**config.mk**
```make
export PLATFORM = ihp-sg13g2
export DESIGN_NAME = ber_window
export DESIGN_NICKNAME = d
export VERILOG_FILES = /design/src/rtl/ber_pkg.sv /design/src/rtl/stall_watch.sv /design/src/rtl/ber_window.sv
export SDC_FILE = /design/constraint.sdc
export NUM_CORES = 1
export LEC_CHECK = 0
export BUFFER_PORTS_ARGS = -buffer_cell sg13g2_buf_2
export CAP_MARGIN = 40
export CELL_PAD_IN_SITES_DETAIL_PLACEMENT = 0
export CELL_PAD_IN_SITES_GLOBAL_PLACEMENT = 1
export CORE_ASPECT_RATIO = 1.75
export CORE_MARGIN = 20
export CORE_UTILIZATION = 40
export CTS_CLUSTER_SIZE = 5
export DETAILED_ROUTE_END_ITERATION = 6
export GPL_TIMING_DRIVEN = 0
export HOLD_SLACK_MARGIN = 0.12
export PLACE_DENSITY_LB_ADDON = 0.1
export SLEW_MARGIN = 30
export SYNTH_ARGS = -nofsm -noshare
export SYNTH_HDL_FRONTEND = slang
export SYNTH_SLANG_ARGS = --single-unit
export TNS_END_PERCENT = 10
```
**constraint.sdc**
```tcl
create_clock -name CLK -period 2.6 [get_ports CLK]
set_input_delay 0.13 -clock CLK [delete_from_list [all_inputs] [get_ports CLK]]
set_output_delay 0.13 -clock CLK [all_outputs]
set_load 0.02 [all_outputs]
```
**src/rtl/ber_pkg.sv**
```systemverilog
// Shared types and constants for the BER measurement-window controller.
package ber_pkg;

  typedef enum logic [2:0] {
    StIdle,
    StClear,
    StSettle,
    StMeasure,
    StLatch
  } state_e;

  localparam int unsigned CLR_CYC         = 2;
  localparam int unsigned INV_CHECK_WORDS = 16;
  localparam int unsigned INV_ERR_SHIFT   = 5;

  // A zero window would never latch, so it is promoted to one word.
  function automatic logic [57:0] win_target(input logic [57:0] win);
    return (win == '0) ? 58'd1 : win;
  endfunction

endpackage

```
**src/rtl/stall_watch.sv**
```systemverilog
// Dead-link detector: flags when CNT has held still for STALL_CYC consecutive cycles.
module stall_watch #(
  parameter int unsigned STALL_CYC = 1024
) (
  input  logic        CLK,
  input  logic        RSTX,
  input  logic        RESTART,
  input  logic [57:0] CNT,
  output logic        STALL
);

  localparam int unsigned CntW = $clog2(STALL_CYC + 1);

  logic [57:0]     prev_q, prev_d;
  logic [CntW-1:0] cnt_q, cnt_d;
  logic            same;

  assign same = (CNT == prev_q);

  always_comb begin
    prev_d = CNT;
    cnt_d  = cnt_q;
    if (RESTART || !same) begin
      cnt_d = '0;
    end else if (cnt_q != CntW'(STALL_CYC)) begin
      cnt_d = cnt_q + 1'b1;
    end
  end

  // Fires on the cycle that completes the STALL_CYC-th unchanged sample.
  assign STALL = !RESTART && same && (cnt_q >= CntW'(STALL_CYC - 1));

  always_ff @(posedge CLK or negedge RSTX) begin
    if (!RSTX) begin
      prev_q <= '0;
      cnt_q  <= '0;
    end else begin
      prev_q <= prev_d;
      cnt_q  <= cnt_d;
    end
  end

endmodule

```
**src/rtl/ber_window.sv**
```systemverilog
// Runs one bounded BER measurement per START against lvds1's counters and latches a verdict.
module ber_window
  import ber_pkg::*;
#(
  parameter int unsigned SETTLE_CYC = 16,
  parameter int unsigned STALL_CYC  = 1024
) (
  input  logic        CLK,
  input  logic        RSTX,
  input  logic        START,
  input  logic        ABORT,
  input  logic        AUTO_INV,
  input  logic        INV_INIT,
  input  logic [57:0] WINDOW,
  input  logic [63:0] ERR_MAX,
  input  logic [63:0] ERR_CNT,
  input  logic [57:0] RECV_CNT,
  output logic        CLR,
  output logic        INV,
  output logic        BUSY,
  output logic        DONE,
  output logic        PASS,
  output logic        STALL,
  output logic [63:0] RES_ERR,
  output logic [57:0] RES_RECV
);

  state_e      state_q, state_d;
  logic [31:0] cnt_q, cnt_d;
  logic        clr_q, clr_d;
  logic        inv_q, inv_d;
  logic        busy_q, busy_d;
  logic        done_q, done_d;
  logic        pass_q, pass_d;
  logic        stall_q, stall_d;
  logic [63:0] res_err_q, res_err_d;
  logic [57:0] res_recv_q, res_recv_d;
  logic        tried_q, tried_d;
  logic        chk_q, chk_d;

  logic        link_stall;
  logic        enough_words;
  logic        inv_fire;

  stall_watch #(
    .STALL_CYC(STALL_CYC)
  ) u_stall_watch (
    .CLK    (CLK),
    .RSTX   (RSTX),
    .RESTART(state_q != StMeasure),
    .CNT    (RECV_CNT),
    .STALL  (link_stall)
  );

  assign enough_words = (RECV_CNT >= 58'(INV_CHECK_WORDS));
  // Inverted link looks like more than half the bits wrong; judged once per run.
  assign inv_fire = AUTO_INV && !tried_q && !chk_q && enough_words &&
                    (ERR_CNT > (64'(RECV_CNT) << INV_ERR_SHIFT));

  always_comb begin
    state_d    = state_q;
    cnt_d      = cnt_q;
    inv_d      = inv_q;
    done_d     = 1'b0;
    pass_d     = pass_q;
    stall_d    = stall_q;
    res_err_d  = res_err_q;
    res_recv_d = res_recv_q;
    tried_d    = tried_q;
    chk_d      = chk_q;

    if (ABORT && (state_q != StIdle)) begin
      state_d = StIdle;
    end else begin
      unique case (state_q)
        StIdle: begin
          if (START) begin
            state_d = StClear;
            cnt_d   = '0;
            inv_d   = INV_INIT;
            tried_d = 1'b0;
            stall_d = 1'b0;
            chk_d   = 1'b0;
          end
        end
        StClear: begin
          if (cnt_q == 32'(CLR_CYC - 1)) begin
            state_d = StSettle;
            cnt_d   = '0;
          end else begin
            cnt_d = cnt_q + 32'd1;
          end
        end
        StSettle: begin
          if (cnt_q == 32'(SETTLE_CYC - 1)) begin
            state_d = StMeasure;
            cnt_d   = '0;
          end else begin
            cnt_d = cnt_q + 32'd1;
          end
        end
        StMeasure: begin
          if (enough_words) begin
            chk_d = 1'b1;
          end
          if (link_stall) begin
            state_d    = StLatch;
            stall_d    = 1'b1;
            pass_d     = 1'b0;
            done_d     = 1'b1;
            res_err_d  = ERR_CNT;
            res_recv_d = RECV_CNT;
          end else if (inv_fire) begin
            state_d = StClear;
            cnt_d   = '0;
            inv_d   = !inv_q;
            tried_d = 1'b1;
          end else if (RECV_CNT >= win_target(WINDOW)) begin
            state_d    = StLatch;
            pass_d     = (ERR_CNT <= ERR_MAX);
            done_d     = 1'b1;
            res_err_d  = ERR_CNT;
            res_recv_d = RECV_CNT;
          end
        end
        StLatch: begin
          state_d = StIdle;
        end
        default: begin
          state_d = StIdle;
        end
      endcase
    end

    clr_d  = (state_d == StClear);
    busy_d = (state_d != StIdle);
  end

  always_ff @(posedge CLK or negedge RSTX) begin
    if (!RSTX) begin
      state_q    <= StIdle;
      cnt_q      <= '0;
      clr_q      <= 1'b1;
      inv_q      <= 1'b0;
      busy_q     <= 1'b0;
      done_q     <= 1'b0;
      pass_q     <= 1'b0;
      stall_q    <= 1'b0;
      res_err_q  <= '0;
      res_recv_q <= '0;
      tried_q    <= 1'b0;
      chk_q      <= 1'b0;
    end else begin
      state_q    <= state_d;
      cnt_q      <= cnt_d;
      clr_q      <= clr_d;
      inv_q      <= inv_d;
      busy_q     <= busy_d;
      done_q     <= done_d;
      pass_q     <= pass_d;
      stall_q    <= stall_d;
      res_err_q  <= res_err_d;
      res_recv_q <= res_recv_d;
      tried_q    <= tried_d;
      chk_q      <= chk_d;
    end
  end

  assign CLR      = clr_q;
  assign INV      = inv_q;
  assign BUSY     = busy_q;
  assign DONE     = done_q;
  assign PASS     = pass_q;
  assign STALL    = stall_q;
  assign RES_ERR  = res_err_q;
  assign RES_RECV = res_recv_q;

endmodule

```
==> impl_metrics.csv, run 1 <==
group,metric,value,unit
die,initial_core_util,40.67,%
synthesis,netlist_instances,1714,
die,ios,378,
cts,htree_num_levels,3,
pwr,clockPowerShare,31.5,%
sta,drv_fanout,0,
job,maxCapViolations,0,
global_routing,antenna_found_initial,0,
sta,worst_hold_slack,0.1662,ns
sta,setup_ws,0.08010,ns
global_routing,grt_overflow_total,0,
pwr,vdd_drop_max,11.73,mV
layout,area_delta_synth_final,31.41,%
worst_setup_path,critPathCaptureType,"flip-flop",
cts,cts_buffer_depth,3,
die,dieArea,91380,µm²
die,die_y,385.2,µm
cts,cts.sinks,233,
drt,first_iter_violations,891,
cts,clk_pin_slew,0.02,ns
global_routing,grt_pass1_vias,14470,
synthesis,synth_most_common_cell,"dfrbpq_1",
synthesis,yosysSeqAreaShare,41.92,%
layout,final_nets,2562,
die,core,66950,µm²
synthesis,ys_types,33,
layout,drive_gt1_share,20.93,%
synthesis,synth_flop_cell,"dfrbpq_1",
cts,root_buffer,"buf_16",
sta,rsz0062_at_grt,"yes",
layout,seq_area,11410,µm²
drt,drc,0,
worst_setup_path,setup.worst_path.end,"cnt_q[1]$_DFFE_PN0P_",
die,n_tap_cell,0,
worst_setup_path,startpoint,"state_q[1]$_DFF_PN0_",
synthesis,ys_seq_elements,233,
synthesis,syn_area,27230,µm²
drt,wl_per_cell,36.96,µm
worst_setup_path,r2r-start,"state_q[1]$_DFF_PN0_",
worst_setup_path,required,2.76,ns
sta,skew,0.006153,ns
synthesis,synth_top_area_share,41.92,%
hold_path,worstHoldPathType,"input pin to flip-flop",
cts,cts_tree,"built",
drt,routed_via_density,6.240,
pwr,p_switching,3.618,mW
die,rows,90,
sta,slew_violations,0,
sta,period_needed,2.520,ns
synthesis,synth_warnings,1,
placed_design,port_buffers,312,
synthesis,yosys-top-cells-area,"dfrbpq_1 (42%), mux2_1 (8.1%), nand2b_1 (4.6%)",
pwr,powerDensity,404.8,nW/µm²
sta,maxSlewHeadroom,77.85,%
pwr,seq_power_share,43.8,%
layout,multi_input_area,13370,µm²
drt,ant_nets,0,
global_routing,grt_first_pass_wirelength,119200,µm
pwr,leakage,2218,nW
pwr,p_comb_share,24.7,%
worst_setup_path,cp_max_fo,8,
worst_setup_path,r2r_slack,0.08,ns
sta,period_share,96.92,%
drt,drt-total-wl,85440,µm
placed_design,dp_hpwl,69280,µm
placed_design,gp_congestion,0.5886,
placed_design,dpl-instance-area,30560,µm²
drt,vias,14430,
sta,hold_violations,0,
worst_setup_path,cpPeakStageDelay,0.17,ns
cts,cts_buffers,56,
outcome,outcome,"complete, no violations",
layout,antenna_cells,0,
synthesis,syn_avg_cell_area,15.89,µm²
pwr,internal-power,10.87,mW
placed_design,place_ws,-1.338,ns
worst_setup_path,cp.arrival,2.68,ns
layout,final_area,35790,µm²
sta,fmax,0.3968,GHz
cts,clk_latency,0.28,ns
synthesis,synth_commonest_cells,"dfrbpq_1 (233), nand2b_1 (138), buf_1 (132)",
worst_setup_path,r2r_cells,28,
layout,nFillCells,3768,
worst_setup_path,critPathMostFrequentCell,"buf_1",
worst_setup_path,cpMaxStageDelayCell,"dfrbpq_1",
global_routing,grt_usage,12.07,%
worst_setup_path,cp-start-kind,"flip-flop",
synthesis,synth_largest_area_cell,"dfrbpq_1",
pwr,switching_share,24.97,%
die,die_w,237.2,µm
worst_setup_path,timing.rr.end,"cnt_q[1]$_DFFE_PN0P_",
global_routing,grt_max_degree,9,
sta,worst_pin_slew,0.5555,ns
sta,finalSetupViolCount,0,
drt,first_pass_iters,5,
synthesis,synth_nets,1964,
worst_setup_path,crit_type,"flip-flop to flip-flop",
[power by group through the flow]
stage                     registers (mW)  clock network [mW]  logic, mW
after floorplan                     6.69                   0       1.69
after global placement              6.41                   0       3.26
after detailed placement            6.38                   0       3.37
after CTS                           6.35                4.57       3.50
after global routing                6.41                4.72       3.89
final                               6.35                4.56       3.57
[cell families after synthesis]
| logic type | after synthesis | share of synthesized area [%] |
|---|---|---|
| simple gates | 664 | 22.91 |
| mux | 122 | 8.129 |
| buf+inv | 286 | 9.135 |
| flops | 233 | 41.92 |
| compound gates | 255 | 9.699 |
| xor+xnor | 154 | 8.209 |
[per-stage QoR]
step	power (mW)	util [%]	cells	TNS (ns)
after floorplan	8.378	-	1714	0
final	14.49	53.45	2312	0
after CTS	14.42	52.74	2280	0
after global placement	9.669	44.90	2026	-204.64
after global routing	15.02	53.45	2312	-0.07119
after detailed placement	9.753	45.65	2095	-110.32
[cell type report]
type | count | share of cell area, %
Timing Repair Buffer | 540 | 16.40
Buffer | 204 | 5.836
Clock inverter | 1 | 0.02028
Inverter | 82 | 1.252
Multi-Input combinational cell | 1195 | 37.37
Clock buffer | 57 | 7.225
Sequential cell | 233 | 31.90
[worst min-delay path by stage]
stage                      start                            endpoint  slack [ns]  depth (start not counted)
global route         ERR_CNT[16]             RES_ERR[16]$_DFFE_PN0P_        0.13                          2
floorplan            RECV_CNT[0]   u_stall_watch.prev_q[0]$_DFF_PN0_        0.16                          0
finish               ERR_CNT[16]             RES_ERR[16]$_DFFE_PN0P_        0.17                          2
CTS                 RECV_CNT[40]            RES_RECV[40]$_DFFE_PN0P_        0.12                          3
detailed placement  RECV_CNT[32]  u_stall_watch.prev_q[32]$_DFF_PN0_        0.23                          1
global placement    RECV_CNT[28]  u_stall_watch.prev_q[28]$_DFF_PN0_        0.23                          1
[worst max-delay path, delay by kind of cell (launching register included)]
| kind | cells | cell delay [ns] |
|---|---|---|
| buffers and inverters | 25 | 1.89 |
| AO/OA/AOI/OAI | 2 | 0.20 |
| flip-flops | 1 | 0.17 |
| AND/OR/NAND/NOR | 1 | 0.17 |
[layout by cell type, fill, tap and decap left out, drive strengths merged]
cell type and count:
nand3 37, and2 15, nor2 87, and3 4, or2 10, nor3 58, nor2b 79, buf 683
nand3b 18, nand4 50, xor2 77, nand2b 138, dfrbpq 233, and4 12, nand2 65, o21ai 97
a221oi 25, a21o 45, or3 6, dlygate4sd3 118, a22oi 16, xnor2 77, nor4 76, a21oi 72
mux2 122, or4 9, inv 83
[layer usage]
metal	GRT usage [%]	vias up	wire length, µm
Metal2	30.41	6740	44620
Metal5	0	-	0
Metal1	-	7214	-
Metal4	0.6911	2	4655
Metal3	18.30	472	36160
[registers in the layout, indices dropped and copies added (netlist names)]
signal and flops:
RES_ERR 64, u_stall_watch.cnt_q 11, BUSY 1, chk_q 1
u_stall_watch.prev_q 58, state_q 2, cnt_q 32, RES_RECV 58
DONE 1, STALL 1, INV 1, CLR 1
PASS 1, tried_q 1
[what timing repair did]
action | CTS | global route
setup endpoints to repair | 135 | 143
gates resized for setup | 32 | 26
pin swaps | 9 | 9
hold endpoints to repair | 118 | 0
hold buffers | 118 | 0
cloned | 0 | 0
setup buffers | 9 | 32
No activity file was read; power rests on OpenSTA's default activity.
==> run 2, diff against run 1 <==
ABC_AREA = 1   (was default)
CTS_CLUSTER_DIAMETER = 150   (was default)
==> impl_metrics.csv, run 2 <==
group,metric,value,unit
synthesis,synth_top_area_share,44.04,%
cts,cts_buffer_depth,3,
placed_design,gp_congestion,0.5859,
synthesis,synth_flop_cell,"dfrbpq_1",
drt,drt-total-wl,90380,µm
synthesis,synth_warnings,1,
die,dieArea,87570,µm²
drt,routed_via_density,6.060,
worst_setup_path,cp-start-kind,"input pin",
sta,period_needed,2.497,ns
drt,drc,0,
sta,fmax,0.4004,GHz
pwr,powerDensity,411.7,nW/µm²
sta,worst_pin_slew,0.7185,ns
layout,largest_reg_flops,64,
drt,first_iter_violations,1087,
pwr,internal-power,10.63,mW
sta,slew_violations,0,
die,die_w,232.4,µm
placed_design,dp_hpwl,74390,µm
outcome,outcome,"complete, no violations",
drt,wl_metal4,4869,µm
synthesis,synth_most_common_cell,"nand2_1",
pwr,p_comb_share,23.1,%
worst_setup_path,cp.arrival,2.64,ns
synthesis,synth_nets,2257,
die,n_tap_cell,0,
synthesis,yosysSeqAreaShare,44.04,%
pwr,seq_power_share,45.1,%
drt,wl_metal3,38630,µm
sta,rsz0062_at_grt,"no",
global_routing,grt_max_degree,9,
pwr,switching_share,26.05,%
job,maxCapViolations,0,
synthesis,ys_types,33,
worst_setup_path,r2r_slack,0.20,ns
layout,area_delta_synth_final,34.71,%
global_routing,antenna_found_initial,0,
drt,vias,16030,
layout,layout_common_cells,"buf_2 (394), nand2_1 (394), inv_1 (289)",
synthesis,synth_largest_area_cell,"dfrbpq_1",
layout,drive_gt1_share,19.92,%
pwr,leakage,2011,nW
placed_design,port_buffers,344,
sta,maxSlewHeadroom,71.35,%
die,core,63870,µm²
drt,ant_nets,0,
cts,clk_pin_slew,0.02,ns
worst_setup_path,required,2.74,ns
drt,metal2Wirelength,46880,µm
sta,skew,0.01010,ns
layout,final_nets,2895,
global_routing,grt_usage,13.28,%
pwr,vdd_drop_max,7.831,mV
cts,cts_buffers,56,
global_routing,grt_overflow_total,0,
synthesis,syn_area,25920,µm²
cts,cts.sinks,233,
die,initial_core_util,40.59,%
sta,period_share,96.05,%
hold_path,worstHoldPathType,"input pin to flip-flop",
drt,wl_per_cell,34.17,µm
worst_setup_path,crit_type,"input pin to flip-flop",
layout,final_area,34920,µm²
pwr,clockPowerShare,31.8,%
synthesis,synth_commonest_cells,"nand2_1 (401), inv_1 (299), dfrbpq_1 (233)",
cts,root_buffer,"buf_16",
die,ios,378,
drt,first_pass_iters,4,
pwr,p_switching,3.744,mW
die,rows,88,
global_routing,grt_first_pass_wirelength,126700,µm
cts,cts_tree,"built",
worst_setup_path,critPathCaptureType,"flip-flop",
synthesis,yosys-top-cells-area,"dfrbpq_1 (44%), nand2_1 (11%), inv_1 (6.3%)",
synthesis,syn_avg_cell_area,12.92,µm²
sta,hold_violations,0,
synthesis,netlist_instances,2007,
synthesis,ys_seq_elements,233,
cts,clk_latency,0.28,ns
placed_design,dpl-instance-area,29670,µm²
sta,drv_fanout,0,
layout,finalNonFillerCells,2645,
sta,finalSetupViolCount,0,
placed_design,post-place-cells,2437,
global_routing,grt_pass1_vias,15650,
die,die_y,376.8,µm
layout,antenna_cells,0,
cts,htree_num_levels,3,
worst_setup_path,cp_max_fo,8,
-- run 2: cell count changes in the layout (fill, tap and decap cells not counted), moves of 69 or more --
cell      before  now
nand2b_1     138   25
nor2_1        84  203
nand2_1       65  394
nand3_1       37  152
mux2_1       122    0
a22oi_1       16   85
inv_1         81  289
-- run 2: layout make-up --
class / count / area [µm²]
repair buffers: 585 / 6229
multi-input cells: 1326 / 11820
inverters: 302 / 1671
clock inverters: 1 / 7.258
fillers: 3783 / 28950
clock buffers: 57 / 2586
plain buffers: 141 / 1190
flip-flops and latches: 233 / 11410
-- run 2: layer usage --
layer / vias up / GRT usage [%] / part of all wire [%]
Metal1: 7980 / - / -
Metal2: 7475 / 34.12 / 52
Metal3: 574 / 20.05 / 43
Metal4: 0 / 0.4682 / 5.4
Metal5: - / 0 / 0
-- run 2: timing repair --
item / CTS / global route
resized for setup: 34 / 44
pin swaps: 5 / 13
setup buffers: 8 / 16
hold buffers: 129 / 2
setup endpoints to repair: 157 / 114
hold endpoints to repair: 130 / 2
-- run 2: cell families after synthesis --
| family | synth area share (%) |
|---|---|
| flops | 44.04 |
| buf+inv | 10.78 |
| compound gates | 9.530 |
| xor+xnor | 1.904 |
| simple gates | 33.74 |
-- run 2: stage by stage --
stage               setup slack, ns  utilization [%]  hold WS (ns)  TNS [ns]  power, mW
CTS                        0.004627            54.18        0.1211         0      14.36
global placement            -0.9077            45.47        0.2271   -270.03      9.565
finish                       0.1028            54.67        0.1325         0      14.37
floorplan                    0.6702                -        0.1622         0      8.107
global route               0.005182            54.67        0.1282         0      14.91
detailed placement           -1.477            46.45        0.2271   -152.51      9.665
-- run 2: power groups by stage --
stage / sequential [mW] / clock [mW] / combinational (mW)
floorplan: 6.96 / 0 / 1.15
global placement: 6.54 / 0 / 3.03
global route: 6.56 / 4.73 / 3.62
detailed placement: 6.51 / 0 / 3.15
finish: 6.49 / 4.57 / 3.31
CTS: 6.49 / 4.57 / 3.30
-- run 2: path summary, 6_finish.rpt --
| kind | start | to | cells after the start |
|---|---|---|---|
| worst max-delay path | ERR_CNT[51] | cnt_q[25]$_DFFE_PN0P_ | 22 |
| worst min-delay path | RECV_CNT[57] | RES_RECV[57]$_DFFE_PN0P_ | 3 |
| worst max register to register | cnt_q[1]$_DFFE_PN0P_ | cnt_q[31]$_DFFE_PN0P_ | 21 |
| worst min register to register | u_stall_watch.cnt_q[0]$_DFFE_PN0P_ | u_stall_watch.cnt_q[0]$_DFFE_PN0P_ | 1 |
| max in group asynchronous | RSTX | BUSY$_DFF_PN0_ | 6 |
| min in group asynchronous | RSTX | u_stall_watch.prev_q[55]$_DFF_PN0_ | 3 |
-- run 2: worst max-delay path, cell delays in order --
cell           delay, ns
dlygate4sd3_1       0.36
buf_1               0.12
a22oi_1             0.14
and2_1              0.13
inv_1               0.03
nor4_1              0.13
nand4_1             0.15
buf_4               0.13
nor3_2              0.10
buf_8               0.11
nand2_1             0.05
nand2_1             0.05
nand2_2             0.07
nand2_1             0.05
nand2_1             0.07
nor2b_2             0.10
buf_2               0.13
buf_2               0.16
buf_2               0.12
buf_2               0.15
a21oi_1             0.09
nor3_1              0.09
==> run 3, diff against run 2 <==
CORE_UTILIZATION = 38   (was 40)
SKIP_LAST_GASP = 1   (was default)
clock period = 2.1 ns   (was 2.6 ns; I/O delays follow)
==> impl_metrics.csv, run 3 (synthesized netlist as in run 2, its figures left out) <==
group,metric,value,unit
outcome,outcome,"finished, violations left",
outcome,violations,"negative setup slack",
sta,fmax,0.4479,GHz
pwr,clockPowerShare,31.2,%
worst_setup_path,cp_max_fo,3,
sta,setup_ws,-0.1325,ns
hold_path,worstHoldPathType,"input pin to flip-flop",
drt,vias,16330,
worst_setup_path,cp.arrival,2.39,ns
placed_design,dp_hpwl,76160,µm
sta,worst_pin_slew,0.5363,ns
drt,first_iter_violations,975,
cts,clk_pin_slew,0.02,ns
sta,period_share,106.3,%
placed_design,dpl-instance-area,29670,µm²
global_routing,grt_overflow_total,0,
worst_setup_path,path_cells,"nor2b_2, nand2_2, nor2_2, nand2_2, nor2_2, nand2_2, nor2_2, nand3_1, nor2_2, buf_1, nand2_2, nor3_2, nand4_1, nor3_2, nand4_1, nor3_2, nand3_1, nand2b_2, nand2_2, nor2_2",
worst_setup_path,crit_type,"flip-flop to flip-flop",
worst_setup_path,r2r_slack,-0.13,ns
pwr,seq_power_share,44.4,%
layout,layout_common_cells,"buf_2 (381), nand2_1 (339), inv_1 (270)",
global_routing,grt_usage,13.31,%
cts,root_buffer,"buf_16",
placed_design,gp_congestion,0.5805,
die,core,66950,µm²
layout,final_nets,2959,
cts,cts.sinks,233,
pwr,p_switching,4.766,mW
drt,first_pass_iters,5,
sta,drv_fanout,0,
pwr,powerDensity,493.8,nW/µm²
placed_design,port_buffers,344,
worst_setup_path,cp-start-kind,"flip-flop",
global_routing,grt_pass1_vias,16110,
cts,htree_num_levels,3,
die,dieArea,91530,µm²
layout,area_delta_synth_final,41.83,%
drt,ant_nets,0,
worst_setup_path,cpMaxStageDelayCell,"dfrbpq_1",
die,initial_core_util,38.72,%
layout,largest_reg_flops,64,
pwr,internal-power,13.39,mW
global_routing,grt_max_degree,9,
global_routing,antenna_found_initial,0,
cts,clk_latency,0.28,ns
job,maxCapViolations,0,
die,n_tap_cell,0,
drt,wl_per_cell,35.08,µm
worst_setup_path,path_delay_family,"simple AND/OR/NAND/NOR gates",
layout,final_common_cell,"buf_2",
drt,drc,0,
worst_setup_path,critPathCaptureType,"flip-flop",
worst_setup_path,cpPeakStageDelay,0.20,ns
layout,finalNonFillerCells,2709,
worst_setup_path,crit_buf_inv,1,
sta,rsz0062_at_grt,"yes",
pwr,switching_share,26.25,%
die,die_y,385.5,µm
global_routing,grt_first_pass_wirelength,131700,µm
layout,drive_gt1_share,24.29,%
sta,slew_violations,0,
layout,final_area,36760,µm²
cts,cts_buffers,56,
die,ios,378,
pwr,leakage,2117,nW
placed_design,post-place-cells,2438,
sta,finalSetupViolCount,40,
cts,cts_buffer_depth,3,
cts,cts_tree,"built",
pwr,vdd_drop_max,37.13,mV
sta,maxSlewHeadroom,78.61,%
sta,hold_violations,0,
drt,routed_via_density,6.028,
pwr,p_comb_share,24.4,%
die,die_w,237.4,µm
sta,period_needed,2.232,ns
worst_setup_path,required,2.26,ns
die,rows,90,
layout,antenna_cells,0,
drt,drt-total-wl,95020,µm
sta,skew,0.01244,ns
run 3: cell count changes in the layout (fill, tap and decap cells not counted), moves of 13 or more:
cell,previous run,this run
nor2_1,203,184
nand2_1,394,339
inv_1,289,270
nor2_2,11,30
buf_1,180,200
dlygate4sd3_1,131,156
buf_2,394,381
nand2_2,14,69
run 3: path summary, 6_finish.rpt:
check / start / endpoint / cells past startpoint
max in group asynchronous: RSTX / RES_RECV[13]$_DFFE_PN0P_ / 6
hold reg to reg: u_stall_watch.cnt_q[10]$_DFFE_PN0P_ / u_stall_watch.cnt_q[10]$_DFFE_PN0P_ / 1
min in group asynchronous: RSTX / cnt_q[2]$_DFFE_PN0P_ / 3
hold / removal: RECV_CNT[43] / RES_RECV[43]$_DFFE_PN0P_ / 3
setup / recovery: cnt_q[2]$_DFFE_PN0P_ / cnt_q[31]$_DFFE_PN0P_ / 20
setup reg to reg: cnt_q[2]$_DFFE_PN0P_ / cnt_q[31]$_DFFE_PN0P_ / 20
run 3: power by group through the flow:
stage               registers (mW)  logic, mW  clock network, mW
floorplan                     8.62       1.42                  0
global placement              8.10       3.78                  0
detailed placement            8.07       3.95                  0
CTS                           8.05       4.29               5.66
global route                  8.15       4.83               5.86
finish                        8.06       4.43               5.67
run 3: timing repair:
item                                   in CTS  in global routing
hold buffers                              134                 22
setup endpoints to repair                 163                157
endpoints found under the hold margin     140                 22
gates cloned                                0                  0
pin swaps                                  43                 55
resized for setup                         173                107
setup buffers                              80                 31
run 3: cell type report:
class                   instances  area (µm²)
clock buffers                  57        2586
flip-flops and latches        233       11420
fillers                      3981       30190
repair buffers                677        7597
multi-input cells            1326       12240
plain buffers                 113        1165
clock inverters                 1       7.258
inverters                     302        1755
run 3: per-layer routing:
layer	share of wire [%]	track usage, %	up-vias	wire, µm
Metal3	42	19.82	557	39680
Metal1	-	-	8112	-
Metal5	0.056	0	-	53
Metal4	5.8	0.8919	4	5485
Metal2	52	33.90	7657	49800
run 3: stage by stage:
step | utilization, % | total power [mW] | hold slack, ns | setup TNS, ns | setup WS (ns)
2_1_floorplan | - | 10.04 | 0.1372 | 0 | 0.1702
3_3_place_gp | 43.38 | 11.89 | 0.2020 | -479.99 | -1.478
3_5_place_dp | 44.32 | 12.01 | 0.2022 | -246.87 | -2.082
4_1_cts | 53.66 | 18.01 | 0.1215 | -4.968 | -0.1017
5_1_grt | 54.91 | 18.83 | 0.1221 | -13.59 | -0.2511
6_report | 54.91 | 18.15 | 0.1496 | -1.113 | -0.1325
run 3: worst register-to-register path: stages, from the launching register on:
cell and delay [ns]:
dfrbpq_1 0.20, nor2b_2 0.13, nand2_2 0.07, nor2_2 0.11, nand2_2 0.07, nor2_2 0.08
nand2_2 0.07, nor2_2 0.07, nand3_1 0.11, nor2_2 0.08, buf_1 0.09, nand2_2 0.07
nor3_2 0.13, nand4_1 0.18, nor3_2 0.12, nand4_1 0.17, nor3_2 0.11, nand3_1 0.11
nand2b_2 0.05, nand2_2 0.05, nor2_2 0.04
